**src/rtl/apb_master.sv**
```systemverilog
// apb_master: APB requester for two 16-bit register slaves on a shared bus.
// Takes one read/write command at a time on a valid/ready handshake, runs the
// APB SETUP/ACCESS sequence, waits on the selected slave's Pready, and returns
// read data or completion on a one-cycle response strobe.
// Addresses >= NUM_REGS are answered locally with an error and no bus activity.
// Optional feature: define APB_TIMEOUT_EN to abort an ACCESS phase that has
// waited TIMEOUT_CYC cycles without Pready; the abort is reported as an error.
module apb_master #(
  parameter int unsigned DATA_W      = 16,
  parameter int unsigned ADDR_W      = 3,
  parameter int unsigned NUM_REGS    = 4,
  parameter int unsigned TIMEOUT_CYC = 32
) (
  input  logic              Pclk,
  input  logic              Prst_n,
  // command side
  input  logic              cmd_valid,
  output logic              cmd_ready,
  input  logic              cmd_write,
  input  logic              cmd_slv,
  input  logic [ADDR_W-1:0] cmd_addr,
  input  logic [DATA_W-1:0] cmd_wdata,
  // response side
  output logic              rsp_valid,
  output logic [DATA_W-1:0] rsp_rdata,
  output logic              rsp_err,
  // APB bus
  output logic              Psel1,
  output logic              Psel2,
  output logic              Penable,
  output logic              Pwrite,
  output logic [ADDR_W-1:0] Paddr,
  output logic [DATA_W-1:0] Pwdata,
  input  logic              Pready1,
  input  logic              Pready2,
  input  logic [DATA_W-1:0] Prdata1,
  input  logic [DATA_W-1:0] Prdata2
);

  typedef enum logic [1:0] {
    S_IDLE   = 2'd0,
    S_SETUP  = 2'd1,
    S_ACCESS = 2'd2
  } state_t;

  state_t            r_state;
  state_t            w_state_nxt;
  logic              r_slv;
  logic              w_slv_nxt;

  logic              w_psel1_nxt;
  logic              w_psel2_nxt;
  logic              w_penable_nxt;
  logic              w_pwrite_nxt;
  logic [ADDR_W-1:0] w_paddr_nxt;
  logic [DATA_W-1:0] w_pwdata_nxt;
  logic              w_rsp_valid_nxt;
  logic [DATA_W-1:0] w_rsp_rdata_nxt;
  logic              w_rsp_err_nxt;

  logic              w_accept;
  logic              w_addr_ok;
  logic              w_pready;
  logic [DATA_W-1:0] w_prdata;

  // Ready only when idle and not still presenting the previous response.
  assign cmd_ready = (r_state == S_IDLE) && !rsp_valid;
  assign w_accept  = cmd_valid && cmd_ready;
  assign w_addr_ok = (32'(cmd_addr) < NUM_REGS);

  // Only the selected slave's ready/data matter; the other slave is ignored.
  assign w_pready  = r_slv ? Pready2 : Pready1;
  assign w_prdata  = r_slv ? Prdata2 : Prdata1;

`ifdef APB_TIMEOUT_EN
  localparam int unsigned TCNT_W = (TIMEOUT_CYC > 1) ? $clog2(TIMEOUT_CYC) : 1;

  logic [TCNT_W-1:0] r_tcnt;
  logic [TCNT_W-1:0] w_tcnt_nxt;
  logic              w_tmo;

  // Limit hit when this not-ready cycle would be the TIMEOUT_CYC-th one.
  assign w_tmo = (r_tcnt == TCNT_W'(TIMEOUT_CYC - 1));

  // ACCESS wait-cycle counter.
  always_ff @(posedge Pclk or negedge Prst_n) begin
    if (!Prst_n) begin
      r_tcnt <= '0;
    end else begin
      r_tcnt <= w_tcnt_nxt;
    end
  end
`else
  logic w_unused_cfg;
  assign w_unused_cfg = (TIMEOUT_CYC == 0);
`endif

  // State register.
  always_ff @(posedge Pclk or negedge Prst_n) begin
    if (!Prst_n) begin
      r_state <= S_IDLE;
    end else begin
      r_state <= w_state_nxt;
    end
  end

  // Next-state and next-output logic; bus fields hold unless changed below.
  always_comb begin
    w_state_nxt     = r_state;
    w_slv_nxt       = r_slv;
    w_psel1_nxt     = Psel1;
    w_psel2_nxt     = Psel2;
    w_penable_nxt   = Penable;
    w_pwrite_nxt    = Pwrite;
    w_paddr_nxt     = Paddr;
    w_pwdata_nxt    = Pwdata;
    w_rsp_valid_nxt = 1'b0;
    w_rsp_rdata_nxt = '0;
    w_rsp_err_nxt   = 1'b0;
`ifdef APB_TIMEOUT_EN
    w_tcnt_nxt      = r_tcnt;
`endif

    case (r_state)
      S_IDLE: begin
        if (w_accept) begin
          if (w_addr_ok) begin
            w_state_nxt   = S_SETUP;
            w_slv_nxt     = cmd_slv;
            w_psel1_nxt   = !cmd_slv;
            w_psel2_nxt   = cmd_slv;
            w_penable_nxt = 1'b0;
            w_pwrite_nxt  = cmd_write;
            w_paddr_nxt   = cmd_addr;
            w_pwdata_nxt  = cmd_wdata;
          end else begin
            // Out-of-range register: answer locally, bus untouched.
            w_rsp_valid_nxt = 1'b1;
            w_rsp_err_nxt   = 1'b1;
          end
        end
      end

      S_SETUP: begin
        w_penable_nxt = 1'b1;
        w_state_nxt   = S_ACCESS;
`ifdef APB_TIMEOUT_EN
        w_tcnt_nxt    = '0;
`endif
      end

      S_ACCESS: begin
        if (w_pready) begin
          w_psel1_nxt     = 1'b0;
          w_psel2_nxt     = 1'b0;
          w_penable_nxt   = 1'b0;
          w_rsp_valid_nxt = 1'b1;
          w_rsp_rdata_nxt = Pwrite ? '0 : w_prdata;
          w_state_nxt     = S_IDLE;
        end
`ifdef APB_TIMEOUT_EN
        else if (w_tmo) begin
          w_psel1_nxt     = 1'b0;
          w_psel2_nxt     = 1'b0;
          w_penable_nxt   = 1'b0;
          w_rsp_valid_nxt = 1'b1;
          w_rsp_err_nxt   = 1'b1;
          w_state_nxt     = S_IDLE;
        end else begin
          w_tcnt_nxt = r_tcnt + TCNT_W'(1);
        end
`endif
      end

      default: begin
        w_state_nxt = S_IDLE;
      end
    endcase
  end

  // Registered bus and response outputs.
  always_ff @(posedge Pclk or negedge Prst_n) begin
    if (!Prst_n) begin
      r_slv     <= 1'b0;
      Psel1     <= 1'b0;
      Psel2     <= 1'b0;
      Penable   <= 1'b0;
      Pwrite    <= 1'b0;
      Paddr     <= '0;
      Pwdata    <= '0;
      rsp_valid <= 1'b0;
      rsp_rdata <= '0;
      rsp_err   <= 1'b0;
    end else begin
      r_slv     <= w_slv_nxt;
      Psel1     <= w_psel1_nxt;
      Psel2     <= w_psel2_nxt;
      Penable   <= w_penable_nxt;
      Pwrite    <= w_pwrite_nxt;
      Paddr     <= w_paddr_nxt;
      Pwdata    <= w_pwdata_nxt;
      rsp_valid <= w_rsp_valid_nxt;
      rsp_rdata <= w_rsp_rdata_nxt;
      rsp_err   <= w_rsp_err_nxt;
    end
  end

endmodule

```
**config.mk**
```make
export PLATFORM = ihp-sg13g2
export DESIGN_NAME = apb_master
export DESIGN_NICKNAME = d
export VERILOG_FILES = /design/src/rtl/apb_master.sv
export SDC_FILE = /design/constraint.sdc
export NUM_CORES = 1
export LEC_CHECK = 0
export BUFFER_PORTS_ARGS = -buffer_cell sg13g2_buf_2
export CORE_MARGIN = 20
export CORE_UTILIZATION = 31
export DETAILED_ROUTE_END_ITERATION = 6
export GPL_TIMING_DRIVEN = 0
export PLACE_DENSITY = 0.62
export SYNTH_ARGS = -nofsm -noshare
export SYNTH_HDL_FRONTEND = slang
export SYNTH_SLANG_ARGS = --single-unit
```
**constraint.sdc**
```tcl
create_clock -name Pclk -period 1.3 [get_ports Pclk]
set_clock_uncertainty 0.05 [all_clocks]
set_input_delay 0.26 -clock Pclk [delete_from_list [all_inputs] [get_ports Pclk]]
set_output_delay 0.26 -clock Pclk [all_outputs]
set_load 0.05 [all_outputs]
```
**ihp-sg13g2_excerpts/config.mk**
```make
# From ihp-sg13g2/config.mk (excerpt)
# A value set with ?= is a default, which the design's own settings replace.
export DONT_USE_CELLS += \
sg13g2_lgcp_1 \
sg13g2_sighold \
sg13g2_slgcp_1 \
sg13g2_dfrbp_2
export CORE_MARGIN ?= 17.5
export PLACE_DENSITY ?= 0.65
export MIN_ROUTING_LAYER    ?= Metal2
export MAX_ROUTING_LAYER    ?= Metal5
```
**ihp-sg13g2_excerpts/tech.lef**
```lef
# From ihp-sg13g2/lef/sg13g2_tech.lef (excerpt)
LAYER Metal1
  TYPE ROUTING ;
  DIRECTION HORIZONTAL ;
  PITCH 0.42 ;
  WIDTH 0.16 ;
END Metal1
LAYER Metal2
  TYPE ROUTING ;
  DIRECTION VERTICAL ;
  PITCH 0.48 ;
  WIDTH 0.20 ;
END Metal2
LAYER Metal3
  TYPE ROUTING ;
  DIRECTION HORIZONTAL ;
  PITCH 0.42 ;
  WIDTH 0.20 ;
END Metal3
LAYER Metal4
  TYPE ROUTING ;
  DIRECTION VERTICAL ;
  PITCH 0.48 ;
  WIDTH 0.20 ;
END Metal4
LAYER Metal5
  TYPE ROUTING ;
  DIRECTION HORIZONTAL ;
  PITCH 0.42 ;
  WIDTH 0.20 ;
END Metal5
# From ihp-sg13g2/lef/sg13g2_stdcell.lef (excerpt)
SITE CoreSite
  CLASS CORE ;
  SIZE 0.48 BY 3.78 ;
END CoreSite
```
**ihp-sg13g2_excerpts/setRC.tcl**
```tcl
# From ihp-sg13g2/setRC.tcl (excerpt)
# kohm/um and pF/um, for estimates until the routed wires are extracted.
set_layer_rc -layer Metal2 -resistance 2.53519E-03 -capacitance 1.69121E-04
set_layer_rc -layer Metal3 -resistance 1.54329E-03 -capacitance 1.82832E-04
set_layer_rc -layer Metal4 -resistance 6.31424E-04 -capacitance 1.66454E-04
set_layer_rc -layer Metal5 -resistance 6.84051E-04 -capacitance 8.57431E-05
set_wire_rc -signal -resistance 2.07259E-03 -capacitance 1.73072E-04
set_wire_rc -clock -resistance 2.48603E-03 -capacitance 1.44812E-04
```
**ihp-sg13g2_excerpts/cells.lib**
```liberty
/* An excerpt, not the whole library; the values are those that the flow read. Cells: for some kinds
   of gate, the type with the most instances after synthesis of the first run. It also covers part
   of the worst setup path after layout of the first run. Delay tables are given for some arcs of
   that path, cut to the rows and columns near its slews and loads. Where several tables fit an
   arc's edges, the slowest sets its delay; tables that set no delay on this path are left out. The
   other tables are samples, cut to their first index points. Everything else is left out. */
/* ihp-sg13g2/lib/sg13g2_stdcell_typ_1p20V_25C.lib */
library (sg13g2_stdcell_typ_1p20V_25C) {
  delay_model : table_lookup;
  capacitive_load_unit (1,pf);
  leakage_power_unit : "1pW";
  time_unit : "1ns";
  voltage_unit : "1V";
  input_threshold_pct_fall : 50;
  input_threshold_pct_rise : 50;
  nom_temperature : 25;
  nom_voltage : 1.2;
  output_threshold_pct_fall : 50;
  output_threshold_pct_rise : 50;
  slew_lower_threshold_pct_fall : 20;
  slew_lower_threshold_pct_rise : 20;
  slew_upper_threshold_pct_fall : 80;
  slew_upper_threshold_pct_rise : 80;
  operating_conditions (sg13g2_stdcell_typ_1p20V_25C) {
    process : 1;
    temperature : 25;
    voltage : 1.2;
  }
  lu_table_template (TIMING_DELAY_7x7ds1) {
    variable_1 : input_net_transition;
    variable_2 : total_output_net_capacitance;
  }
  power_lut_template (passive_POWER_7x1ds1) {
    variable_1 : input_transition_time;
  }
  cell (sg13g2_a21oi_1) {
    area : 9.072;
    cell_leakage_power : 114.477;
    pin (Y) {
      direction : "output";
      function : "!((A1*A2)+B1)";
    }
    pin (A1) {
      direction : "input";
      capacitance : 0.00301392;
    }
    pin (A2) {
      direction : "input";
      capacitance : 0.00304949;
    }
    pin (B1) {
      direction : "input";
      capacitance : 0.00287829;
    }
  }
  cell (sg13g2_buf_16) {
    area : 45.36;
    pin (X) {
      direction : "output";
      function : "A";
      timing () {
        related_pin : "A";
        timing_sense : positive_unate;
        timing_type : combinational;
        cell_fall (TIMING_DELAY_7x7ds1) {
          index_1 ("0.0186, 0.0966");
          index_2 ("0.001, 0.3744");
          values ( \
            "0.0631229, 0.12956", \
            "0.100157, 0.167888" \
          );
        }
      }
    }
    pin (A) {
      direction : "input";
      capacitance : 0.0170499;
    }
  }
  cell (sg13g2_buf_2) {
    area : 9.072;
    pin (X) {
      direction : "output";
      function : "A";
      timing () {
        related_pin : "A";
        timing_sense : positive_unate;
        timing_type : combinational;
        cell_fall (TIMING_DELAY_7x7ds1) {
          index_1 ("0.0186, 0.0966, 0.174");
          index_2 ("0.0468, 0.078, 0.1296");
          values ( \
            "0.122568, 0.157706, 0.215185", \
            "0.160149, 0.195372, 0.252816", \
            "0.185907, 0.221283, 0.278717" \
          );
        }
      }
    }
    pin (A) {
      direction : "input";
      capacitance : 0.00261926;
    }
  }
  cell (sg13g2_dfrbpq_1) {
    area : 48.9888;
    cell_leakage_power : 510.516;
    pin (Q) {
      direction : "output";
      function : "IQ";
      timing () {
        related_pin : "CLK";
        timing_sense : non_unate;
        timing_type : rising_edge;
        cell_fall (TIMING_DELAY_7x7ds1) {
          index_1 ("0.0186, 0.0966");
          index_2 ("0.001, 0.0234");
          values ( \
            "0.154285, 0.209118", \
            "0.191894, 0.246853" \
          );
        }
      }
    }
    pin (CLK) {
      direction : "input";
      capacitance : 0.00276968;
      internal_power () {
        rise_power (passive_POWER_7x1ds1) {
          index_1 ("0.0186, 0.0966, 0.174");
          values ( \
            "0.0110468, 0.0106605, 0.0106869" \
          );
        }
      }
    }
    pin (D) {
      direction : "input";
      capacitance : 0.00141962;
    }
    pin (RESET_B) {
      direction : "input";
      capacitance : 0.00508666;
    }
    ff (IQ,IQN) {
      clear : "RESET_B'";
      clocked_on : "CLK";
      next_state : "D";
    }
  }
  cell (sg13g2_mux2_1) {
    area : 18.144;
    cell_leakage_power : 246.339;
    pin (X) {
      direction : "output";
      function : "(!S*A0)+(S*A1)";
    }
    pin (A0) {
      direction : "input";
      capacitance : 0.00278055;
    }
    pin (A1) {
      direction : "input";
      capacitance : 0.00288461;
    }
    pin (S) {
      direction : "input";
      capacitance : 0.00505031;
    }
  }
  cell (sg13g2_mux2_2) {
    area : 19.9584;
    pin (X) {
      direction : "output";
      function : "(!S*A0)+(S*A1)";
      timing () {
        related_pin : "S";
        timing_sense : negative_unate;
        timing_type : combinational;
        when : "(A0 * !A1)";
        cell_rise (TIMING_DELAY_7x7ds1) {
          index_1 ("0.0186, 0.0966");
          index_2 ("0.001, 0.0468, 0.078");
          values ( \
            "0.127595, 0.205286, 0.249364", \
            "0.161034, 0.238787, 0.282912" \
          );
        }
      }
    }
    pin (A0) {
      direction : "input";
      capacitance : 0.00277208;
    }
    pin (A1) {
      direction : "input";
      capacitance : 0.00287527;
    }
    pin (S) {
      direction : "input";
      capacitance : 0.00504218;
    }
  }
  cell (sg13g2_nand2b_2) {
    area : 14.5152;
    pin (Y) {
      direction : "output";
      function : "!(!A_N*B)";
      timing () {
        related_pin : "B";
        timing_sense : negative_unate;
        timing_type : combinational;
        cell_fall (TIMING_DELAY_7x7ds1) {
          index_1 ("0.0186, 0.0966");
          index_2 ("0.001, 0.0468, 0.078");
          values ( \
            "0.0274965, 0.129096, 0.195818", \
            "0.0485484, 0.170376, 0.237851" \
          );
        }
      }
    }
    pin (A_N) {
      direction : "input";
      capacitance : 0.00219968;
    }
    pin (B) {
      direction : "input";
      capacitance : 0.00561566;
    }
  }
  cell (sg13g2_nor2_2) {
    area : 10.8864;
    pin (Y) {
      direction : "output";
      function : "!(A+B)";
      timing () {
        related_pin : "A";
        timing_sense : negative_unate;
        timing_type : combinational;
        cell_rise (TIMING_DELAY_7x7ds1) {
          index_1 ("0.0186, 0.0966, 0.174");
          index_2 ("0.001, 0.0234");
          values ( \
            "0.0393946, 0.106203", \
            "0.0627281, 0.136898", \
            "0.0745904, 0.16073" \
          );
        }
      }
    }
    pin (A) {
      direction : "input";
      capacitance : 0.00580332;
    }
    pin (B) {
      direction : "input";
      capacitance : 0.00560432;
    }
  }
  cell (sg13g2_or2_1) {
    area : 9.072;
    pin (X) {
      direction : "output";
      function : "(A+B)";
      timing () {
        related_pin : "B";
        timing_sense : positive_unate;
        timing_type : combinational;
        cell_fall (TIMING_DELAY_7x7ds1) {
          index_1 ("0.0186, 0.0966");
          index_2 ("0.001, 0.0234");
          values ( \
            "0.0860163, 0.150795", \
            "0.117977, 0.183621" \
          );
        }
      }
    }
    pin (A) {
      direction : "input";
      capacitance : 0.00246875;
    }
    pin (B) {
      direction : "input";
      capacitance : 0.00229712;
    }
  }
}
```
# The excerpt's cells in the synthesized netlist of the first run
# synth_cell_usage
cell_type	count	total_area_um2
dfrbpq_1	44	2155.5
mux2_1	19	344.7
a21oi_1	16	145.2
nor2_2	10	108.9
buf_16	1	45.4
mux2_2	1	20.0
nand2b_2	1	14.5
or2_1	1	9.1
types not in the excerpt (14)	49	482.6
total	142	3325.8

# Cell delays on the worst setup path of the routed design of the first run
# Extracted parasitics: loads include the wires, and delays are computed at the effective capacitance, not at the whole load.
# layout_launch
kind	register to register
launch_clk_at_ns	0.2243
# layout_arcs
cell_type	pins	edge_in_out	wire_delay_in_ns	in_slew_ns	output_load_pF	arc_delay_ns	out_arrival_ns
dfrbpq_1	CLK->Q	rise->fall	0.0000	0.0435	0.0099	0.1880	0.4122
buf_8	A->X	fall->fall	0.0001	0.0389	0.0348	0.0845	0.4968
mux2_2	S->X	fall->rise	0.0001	0.0283	0.0128	0.1516	0.6486
nand2b_2	B->Y	rise->fall	0.0002	0.0455	0.0230	0.0867	0.7354
or2_1	B->X	fall->fall	0.0003	0.0817	0.0050	0.1237	0.8594
buf_4	A->X	fall->fall	0.0000	0.0339	0.0462	0.1008	0.9603
buf_16	A->X	fall->fall	0.0005	0.0490	0.0219	0.0812	1.0420
buf_2	A->X	fall->fall	0.0002	0.0211	0.0618	0.1402	1.1825
nor2_2	A->Y	fall->rise	0.0006	0.1031	0.0036	0.0725	1.2556
# layout_path_end
arrival_time_ns	1.2556
required_ns	1.3580
setup_slack_ns	0.1024

==> impl_metrics.ini, run 1 <==
[floorplan]
num_io_pins = 100
initial_core_util_pct = 32.8
dieWidth_um = 144
fp.dieH_um = 144
rows = 26
taps = 0
core-area_mm2 = 0.0101
die_area_mm2 = 0.0206

[routing]
ant_nets = 0
vias = 1374
wirelength_metal2_um = 3480
dr.first_iter.drc_count = 41
firstDrtPassIters = 4
wl_per_cell_um = 29.5
drcViolationCount = 0
routed_wirelength_um = 7990
dr_wl_metal4_um = 8
vias_per_cell = 5.07
metal3_length_um = 4500

[global_routing]
antenna_found_initial = 0
grtUsagemetal3_pct = 10.7
grt_util_all_layers_pct = 5.36
busiest_layer = Metal2
grt_pass1_vias = 1562
overflow = 0
metal4_usage_pct = 0
grt_use_metal2_pct = 10.7
grt_max_degree = 9
grt_pass1_wl_um = 11400

[outcome]
status = completed

[cts]
clk_pin_slew_ns = 0.04
htree_num_levels = 3
tritoncts = done
clock_latency_ns = 0.23
clk_path_buf_depth = 2
numCtsBuffers = 9
cts-hold-fix-buffers = 0
cts.sinks = 44
cts_root_buf = buf_4

[synthesis]
ys_seq_area_share_pct = 64.8
syn-instance-count = 142
post_synth.cell_area_avg_um2 = 23.4
yosys_register_bits = 44
synth_warnings = 1
synthDistinctLibCells = 22
mappedNetlistArea_mm2 = 0.00333
syn-num-nets = 200

[setup_path]
cp_slowest_cell = dfrbpq_1
cp_top_family = buffers and inverters
crit_path_max_incr_delay_ns = 0.19
path_max_fanout = 8
crit_buf_inv = 4
cp-start-kind = flop
cp.arrival_ns = 1.26
path_cells = buf_8 > mux2_2 > nand2b_2 > or2_1 > buf_4 > buf_16 > buf_2 > nor2_2
required_ns = 1.36
crit_type = flop to flop
cp-end-kind = flop

[timing]
fmax_ghz = 0.835
rsz0062_at_grt = no
fin_crit_sh_pct = 92.1
worstMarginPinSlew_ns = 0.238
post-route-min-period_ns = 1.20
drv_fanout = 0
slew_violations = 0
finalHoldViolations = 0
setup_viol = 0
slew_headroom_pct = 90.5

[final_layout]
layout-drive-gt1-share_pct = 48.7
syn_to_final_growth_pct = 35.9
antenna_cells = 0
nets = 327
stdcell_count = 271
postLayoutCellArea_mm2 = 0.00452

[power]
internal-power_mw = 3.35
leakagePower_nw = 379
pwr-share-seq_pct = 51.4
total_power_mw = 4.93
clock_power_share_pct = 11.4
p_sw_share_pct = 32.1
combPwrFrac_pct = 37.2
p_sw_mw = 1.58
powerDensity_mw_per_mm2 = 1090
ir_drop_mv = 4.77

[placement]
place_congestion = 0.619
dpl.cell_count = 256
port_buffers = 99
dpl.hpwl_um = 6560
dpl_cell_area_mm2 = 0.00433

[run]
drv_cap = 0

[min_path]
hp-class = input pin to flop
-- layer usage --
metal | vias to the layer above | part of all wire, %
Metal2 | 604 | 44
Metal5 | - | 0
Metal4 | 0 | 0.10
Metal3 | 6 | 56
Metal1 | 764 | -
-- stage by stage --
| stage | setup WS (ns) | TNS (ns) | hold slack, ns | util, % |
|---|---|---|---|---|
| 2_1_floorplan | 0.0461 | 0 | 0.249 | - |
| 3_3_place_gp | 0.190 | 0 | 0.216 | 41.7 |
| 3_5_place_dp | -0.245 | -2.52 | 0.223 | 42.7 |
| 4_1_cts | 0.00312 | 0 | 0.121 | 44.3 |
| 5_1_grt | 0.0325 | 0 | 0.118 | 44.6 |
| 6_report | 0.102 | 0 | 0.131 | 44.6 |
-- worst reg2reg max path, stage by stage, from the launching register on --
cell      delay, ns
dfrbpq_1       0.19
buf_8          0.08
mux2_2         0.15
nand2b_2       0.09
or2_1          0.12
buf_4          0.10
buf_16         0.08
buf_2          0.14
nor2_2         0.07
-- repair_timing --
item,CTS,global route
setup buffers,0,2
hold endpoints to repair,0,0
gates resized for setup,3,3
endpoints found under the setup margin,13,19
pin swaps,0,2
-- Yosys cell counts --
library cell / n / area (µm²)
nand2_1: 2 / 14.5
buf_8: 3 / 70.8
nor2b_1: 16 / 145
buf_16: 1 / 45.4
inv_1: 3 / 16.3
and3_1: 1 / 12.7
o21ai_1: 4 / 36.3
and2_1: 1 / 9.07
nand2b_1: 3 / 27.2
a21oi_1: 16 / 145
mux2_1: 19 / 345
nor2_2: 10 / 109
buf_4: 2 / 29.0
nand3b_1: 1 / 12.7
buf_1: 3 / 21.8
nand3_1: 3 / 27.2
mux2_2: 1 / 20.0
nor2_1: 6 / 43.5
nor3_2: 1 / 16.3
nand2b_2: 1 / 14.5
or2_1: 1 / 9.07
dfrbpq_1: 44 / 2160
-- state kept, by name, indices dropped and copies added, names as in the netlist --
name	flops
Pwdata	16
rsp_rdata	16
Paddr	3
r_state	2
Penable	1
Psel1	1
Psel2	1
Pwrite	1
r_slv	1
rsp_err	1
rsp_valid	1
-- power groups by stage --
stage / clock, mW / combinational (mW) / sequential, mW
after floorplan: 0 / 0.599 / 3.20
after global placement: 0 / 1.79 / 2.55
after detailed placement: 0 / 1.83 / 2.56
after CTS: 0.589 / 1.84 / 2.54
after global routing: 0.634 / 1.96 / 2.57
final: 0.563 / 1.83 / 2.54
-- cell families (layout without fill, tap and decap cells) --
| logic type | after synthesis | after routing | synth area share, % |
|---|---|---|---|
| flops | 44 | 44 | 64.8 |
| compound gates | 20 | 20 | 5.46 |
| simple gates | 46 | 46 | 13.3 |
| buf+inv | 12 | 141 | 5.51 |
| mux | 20 | 20 | 11.0 |
-- path summary, 6_finish.rpt --
check / from / cells after the start / slack, ns / to
min in group asynchronous: Prst_n / 2 / 0.27 / rsp_rdata[9]
max in group asynchronous: Prst_n / 3 / 0.57 / Psel1
worst min-delay path: cmd_slv / 2 / 0.13 / Psel1
worst max-delay path: r_slv / 8 / 0.10 / rsp_rdata[5]
worst max register to register: r_slv / 8 / 0.10 / rsp_rdata[5]
worst min register to register: Paddr[2] / 1 / 0.23 / Paddr[2]
-- layout by cell type (no fill, tap or decap), drive strengths merged, types with 2 or more instances in the layout --
cell type,synthesis,final
a21oi,16,16
buf,9,134
dfrbpq,44,44
inv,3,7
mux2,20,20
nand2,2,2
nand2b,4,4
nand3,3,3
nor2,16,16
nor2b,16,16
o21ai,4,4
-- final cells by class --
type / instances / area [µm²]
Multi-Input combinational cell: 86 / 987
Clock inverter: 4 / 21.8
Buffer: 9 / 167
Inverter: 3 / 16.3
Timing Repair Buffer: 116 / 1040
Fill cell: 621 / 5620
Clock buffer: 9 / 131
Sequential cell: 44 / 2160
Power figures use the tool's default switching activity.
==> run 2: changes to the inputs <==
--- a/config.mk
+++ b/config.mk
@@ -5,12 +5,13 @@
 export SDC_FILE = /design/constraint.sdc
 export NUM_CORES = 1
 export LEC_CHECK = 0
+export ABC_AREA = 1
 export BUFFER_PORTS_ARGS = -buffer_cell sg13g2_buf_2
 export CORE_MARGIN = 20
 export CORE_UTILIZATION = 31
 export DETAILED_ROUTE_END_ITERATION = 6
 export GPL_TIMING_DRIVEN = 0
-export PLACE_DENSITY = 0.62
+export PLACE_DENSITY = 0.61
 export SYNTH_ARGS = -nofsm -noshare
 export SYNTH_HDL_FRONTEND = slang
 export SYNTH_SLANG_ARGS = --single-unit
==> run 2 against run 1 <==
Compared with the run above:
- total power increased by 4.5%
- worst setup slack better by 0.016 ns
- register-to-register slack better by 0.02 ns
- count of clock-buffer cells in the layout stayed put
- fmax rose by 1.4%
- largest power group unchanged
- die area grew 5.5%
- wire length up 9.4%
- synthesized cell count increased by 37%
- first-iteration DRC count up 100%
- critical path depth grew 1
- area after synthesis is 7.6% higher
- sequential power hardly changed
==> impl_metrics.ini, run 2 <==
[routing]
routed_wirelength_um = 8740
vias_per_cell = 5.11
dr.first_iter.drc_count = 82
drcViolationCount = 0
vias = 1671
wl_per_cell_um = 26.7
ant_nets = 0
firstDrtPassIters = 4

[setup_path]
crit_type = flop to flop
cpMostUsedCell = buf_4
cp-start-kind = flop
path_max_fanout = 8
cp.arrival_ns = 1.23
path_cells = buf_8 > buf_4 > nand2_1 > nand2_2 > nand2_2 > buf_2 > buf_4 > buf_4 > nor4_2
cp-end-kind = flop
required_ns = 1.35
cp_slowest_cell = dfrbpq_1
crit_buf_inv = 5
cp_top_family = buffers and inverters
crit_path_max_incr_delay_ns = 0.19

[synthesis]
ys_seq_area_share_pct = 60.2
mappedNetlistArea_mm2 = 0.00358
yosys_register_bits = 44
syn-instance-count = 194
synthDistinctLibCells = 19
synth_warnings = 1
syn-num-nets = 252
yosysTopAreaCellShare_pct = 60.2
yosysMostFrequentCell = dfrbpq_1
synth_ff_type = dfrbpq_1
post_synth.cell_area_avg_um2 = 18.5
yosys-top-cells-area = dfrbpq_1 60%, nand2_1 8.7%, nor2_1 8.3%
yosysTopAreaCell = dfrbpq_1
synth_common_cells = 44 x dfrbpq_1, 43 x nand2_1, 41 x nor2_1

[cts]
cts.sinks = 44
htree_num_levels = 3
clk_path_buf_depth = 2
clock_latency_ns = 0.22
cts_root_buf = buf_4
cts-hold-fix-buffers = 0
clk_pin_slew_ns = 0.05
numCtsBuffers = 9
tritoncts = done

[final_layout]
final_cell_mix = 105 x buf_2, 43 x dfrbpq_1, 43 x nand2_1, 41 x nor2_1, 19 x nand2_2
mostFrequentLayoutCell = buf_2
antenna_cells = 0
layout-drive-gt1-share_pct = 47.7
stdcell_count = 327
n_fill_cell = 707
postLayoutCellArea_mm2 = 0.00481
syn_to_final_growth_pct = 34.5
nets = 383
final_core_util_pct = 44.1
reg_top3 = Pwdata x16, rsp_rdata x16, Paddr x3

[run]
drv_cap = 0

[floorplan]
fp.dieH_um = 147
dieWidth_um = 147
initial_core_util_pct = 32.8
die_area_mm2 = 0.0217
num_io_pins = 100
taps = 0
rows = 27
core-area_mm2 = 0.0109

[timing]
finalHoldViolations = 0
worstMarginPinSlew_ns = 0.258
fin_crit_sh_pct = 90.9
setup_ws_ns = 0.119
slew_violations = 0
rsz0062_at_grt = no
slew_headroom_pct = 89.7
setup_viol = 0
tns_ns = 0
drv_fanout = 0
post-route-min-period_ns = 1.18
fmax_ghz = 0.846
fin_hold_ws_ns = 0.145

[min_path]
hp-class = input pin to flop

[global_routing]
grt_pass1_wl_um = 13000
antenna_found_initial = 0
grt_util_all_layers_pct = 5.68
grt_max_degree = 9
grt_pass1_vias = 1777
overflow = 0

[power]
leakagePower_nw = 402
total_power_mw = 5.16
ir_drop_mv = 9.59
powerDensity_mw_per_mm2 = 1070

[placement]
dp_slack_ns = -0.212
dpl_cell_area_mm2 = 0.00461
dpl.hpwl_um = 7070
port_buffers = 99
dpl.cell_count = 310
place_congestion = 0.528

[outcome]
status = completed
-- run 2: changes by cell type after synthesis, sizes merged, moves of 2 or more --
cell    change
nand2      +60
nor2       +28
mux2       -20
nor4       +16
a21oi      -13
nor2b      -13
nand2b      -4
inv         +3
o21ai       -3
buf         +2
-- run 2: cell families (layout without fill, tap and decap cells) --
family,count (synthesis),after routing,synth area share (%)
flip-flops,44,44,60.2
AND/OR/NAND/NOR,128,128,32.8
buffers and inverters,17,150,5.58
AO/OA/AOI/OAI,5,5,1.37
-- run 2: worst min-delay path, cell delays in order --
cell     delay (ns)
buf_2          0.06
nand2_2        0.03
nand2_2        0.04
-- run 2: area by class of cell --
cell class	count	area, µm²	area share, %
Buffer	11	154	3.20
Clock buffer	9	131	2.71
Clock inverter	4	21.8	0.452
Inverter	6	45.4	0.942
Multi-Input combinational cell	133	1230	25.6
Sequential cell	44	2160	44.8
Timing Repair Buffer	120	1070	22.3
-- run 2: power by group --
| part | total (mW) | internal (mW) | switching [mW] |
|---|---|---|---|
| logic | 2.01 | 0.639 | 1.38 |
| clock network | 0.575 | 0.264 | 0.311 |
| registers | 2.57 | 2.44 | 0.131 |
-- run 2: timing repair --
action	CTS	global route
setup buffers	2	2
gates resized for setup	3	5
endpoints found under the setup margin	19	24
cloned	0	0
pin swaps	1	1
-- run 2: path summary, 6_finish.rpt --
| check | startpoint | end | slack, ns | cells past startpoint |
|---|---|---|---|---|
| max in group asynchronous | Prst_n | Pwdata[2] | 0.47 | 3 |
| min in group asynchronous | Prst_n | rsp_rdata[9] | 0.31 | 2 |
| min | cmd_wdata[14] | Pwdata[14] | 0.14 | 3 |
| min reg2reg | Paddr[2] | Paddr[2] | 0.23 | 1 |
| max | r_slv | rsp_rdata[6] | 0.12 | 9 |
| max reg2reg | r_slv | rsp_rdata[6] | 0.12 | 9 |
-- run 2: metal layers --
metal	track usage, %	wire [µm]	vias to the layer above
Metal4	0	94	0
Metal5	0	0	-
Metal2	14.8	4880	734
Metal3	8.66	3770	20
Metal1	-	-	917
==> run 3: changes to the inputs <==
--- a/config.mk
+++ b/config.mk
@@ -7,11 +7,13 @@
 export LEC_CHECK = 0
 export ABC_AREA = 1
 export BUFFER_PORTS_ARGS = -buffer_cell sg13g2_buf_2
+export CORE_ASPECT_RATIO = 1.1
 export CORE_MARGIN = 20
 export CORE_UTILIZATION = 31
 export DETAILED_ROUTE_END_ITERATION = 6
 export GPL_TIMING_DRIVEN = 0
 export PLACE_DENSITY = 0.61
+export SETUP_SLACK_MARGIN = 0.3
 export SYNTH_ARGS = -nofsm -noshare
 export SYNTH_HDL_FRONTEND = slang
 export SYNTH_SLANG_ARGS = --single-unit
==> run 3 against run 2 <==
Compared with the run above:
- sequential share of layout area fell by 6.0 points
- core utilization up 5.6 points
- final cell count increased by 7.0%
- sequential cell count stayed put
- die area is essentially flat
- register-to-register slack better by 0.16 ns
- worst setup slack better by 0.16 ns
- combinational power up 30%
- largest cell class unchanged
- largest power group is now combinational cells
- highest routed layer unchanged
==> impl_metrics.ini, run 3 (synthesis gave the netlist of run 2 again) <==
[power]
leakagePower_nw = 393
ir_drop_mv = 10.9
pwr-share-seq_pct = 44.2
p_sw_mw = 1.99
p_sw_share_pct = 34.2
clock_power_share_pct = 10.8
combPwrFrac_pct = 45.1
powerDensity_mw_per_mm2 = 1040
internal-power_mw = 3.82

[floorplan]
num_io_pins = 100
fp.dieH_um = 153
die_area_mm2 = 0.0218
rows = 29
dieWidth_um = 142
taps = 0
initial_core_util_pct = 31.9
core-area_mm2 = 0.0112

[global_routing]
overflow = 0
grt_pass1_wl_um = 13400
grt_util_all_layers_pct = 5.79
grt_pass1_vias = 1859
grt_max_degree = 9
antenna_found_initial = 0

[setup_path]
cpMostUsedCell = buf_1
cp_slowest_cell = dfrbpq_1
crit_path_max_incr_delay_ns = 0.19
path_cells = buf_8 > buf_16 > inv_8 > nand2_2 > nand2_2 > nand2_2 > buf_1 > buf_1 > buf_1 > buf_1 > nand2_1 > nor2_1
crit_type = flop to flop
regToRegStartpoint = r_slv
path_max_fanout = 5
r2r-end = Penable
required_ns = 1.36
cp.arrival_ns = 1.09
cp-end-kind = flop
cp-start-kind = flop
critPathLaunch = r_slv
worst-r2r-setup-slack_ns = 0.28
crit_path_end = Penable
reg2reg_depth = 12

[cts]
htree_num_levels = 3
cts-hold-fix-buffers = 0
clock_latency_ns = 0.23
clk_pin_slew_ns = 0.05
tritoncts = done
clk_path_buf_depth = 2
cts.sinks = 44
numCtsBuffers = 9
cts_root_buf = buf_4

[final_layout]
nets = 403
final_cell_mix = 101 x buf_2, 41 x dfrbpq_1, 41 x nor2_1, 35 x nand2_2, 32 x buf_1
syn_to_final_growth_pct = 55.5
antenna_cells = 0
reg_top3 = Pwdata x16, rsp_rdata x16, Paddr x3
multiInputGateArea_mm2 = 0.00133
mostFrequentLayoutCell = buf_2
seqCellArea_mm2 = 0.00216
n_fill_cell = 664
stdcell_count = 350
layout-drive-gt1-share_pct = 53.4

[timing]
drv_fanout = 0
tns_ns = 0
rsz0062_at_grt = yes
post-route-min-period_ns = 1.02
slew_headroom_pct = 89.8
fin_crit_sh_pct = 78.7
finalHoldViolations = 0
slew_violations = 0
worstMarginPinSlew_ns = 0.255
setup_viol = 0
fmax_ghz = 0.977

[routing]
dr.first_iter.drc_count = 35
drcViolationCount = 0
vias = 1700
firstDrtPassIters = 4
vias_per_cell = 4.86
wl_per_cell_um = 26.5
routed_wirelength_um = 9260
ant_nets = 0

[outcome]
status = completed

[placement]
dpl.cell_count = 310
port_buffers = 99
dpl.hpwl_um = 7010
place_congestion = 0.530

[min_path]
holdCritStartpoint = cmd_addr[0]
hp-class = input pin to flop

[run]
drv_cap = 0
[run 3: cell type report]
type	instances	share of cell area, %
flip-flops and latches	44	38.8
repair buffers	140	29.0
multi-input cells	133	24.0
plain buffers	11	4.27
clock buffers	12	2.74
inverters	6	0.815
clock inverters	4	0.391
[run 3: through the flow]
| step | power [mW] | utilization [%] | hold WS, ns | setup slack [ns] | instance area, µm² |
|---|---|---|---|---|---|
| after detailed placement | 4.62 | 41.1 | 0.221 | -0.268 | 4610 |
| after floorplan | 3.95 | - | 0.304 | 0.157 | 3590 |
| after global routing | 6.09 | 49.7 | 0.112 | 0.202 | 5570 |
| after CTS | 5.61 | 46.6 | 0.129 | 0.246 | 5220 |
| after global placement | 4.54 | 40.0 | 0.216 | 0.187 | 4490 |
| final | 5.81 | 49.7 | 0.134 | 0.276 | 5570 |
[run 3: worst max-delay path, delay by kind of cell (launching register included)]
kind / cells / cell delay (ns)
buffers and inverters: 7 / 0.43
DFF: 1 / 0.19
and+or+nand+nor: 5 / 0.24
[run 3: timing repair]
| item | in CTS | in global routing |
|---|---|---|
| setup buffers | 19 | 5 |
| endpoints found under the setup margin | 42 | 41 |
| gates resized for setup | 39 | 33 |
| pin swaps | 7 | 17 |
[run 3: worst min path at each step]
stage	end	slack, ns	depth (start not counted)
after floorplan	r_state[1]	0.30	1
after global placement	Paddr[2]	0.22	1
after detailed placement	Paddr[2]	0.22	1
after CTS	Pwdata[11]	0.13	3
after global routing	Paddr[0]	0.11	3
final	Paddr[0]	0.13	3
[run 3: metal layers]
layer	vias to the layer above	part of all wire, %	wire length [µm]	global-route usage [%]
Metal4	0	0.022	2	0
Metal5	-	0	0	0
Metal3	2	40	3740	8.30
Metal1	963	-	-	-
Metal2	735	60	5520	15.6
[run 3: power by group through the flow]
stage	combinational (mW)	clock [mW]	sequential, mW
global placement	1.96	0	2.58
finish	2.62	0.626	2.57
floorplan	0.709	0	3.24
CTS	2.41	0.638	2.57
detailed placement	2.03	0	2.59
global route	2.80	0.698	2.59
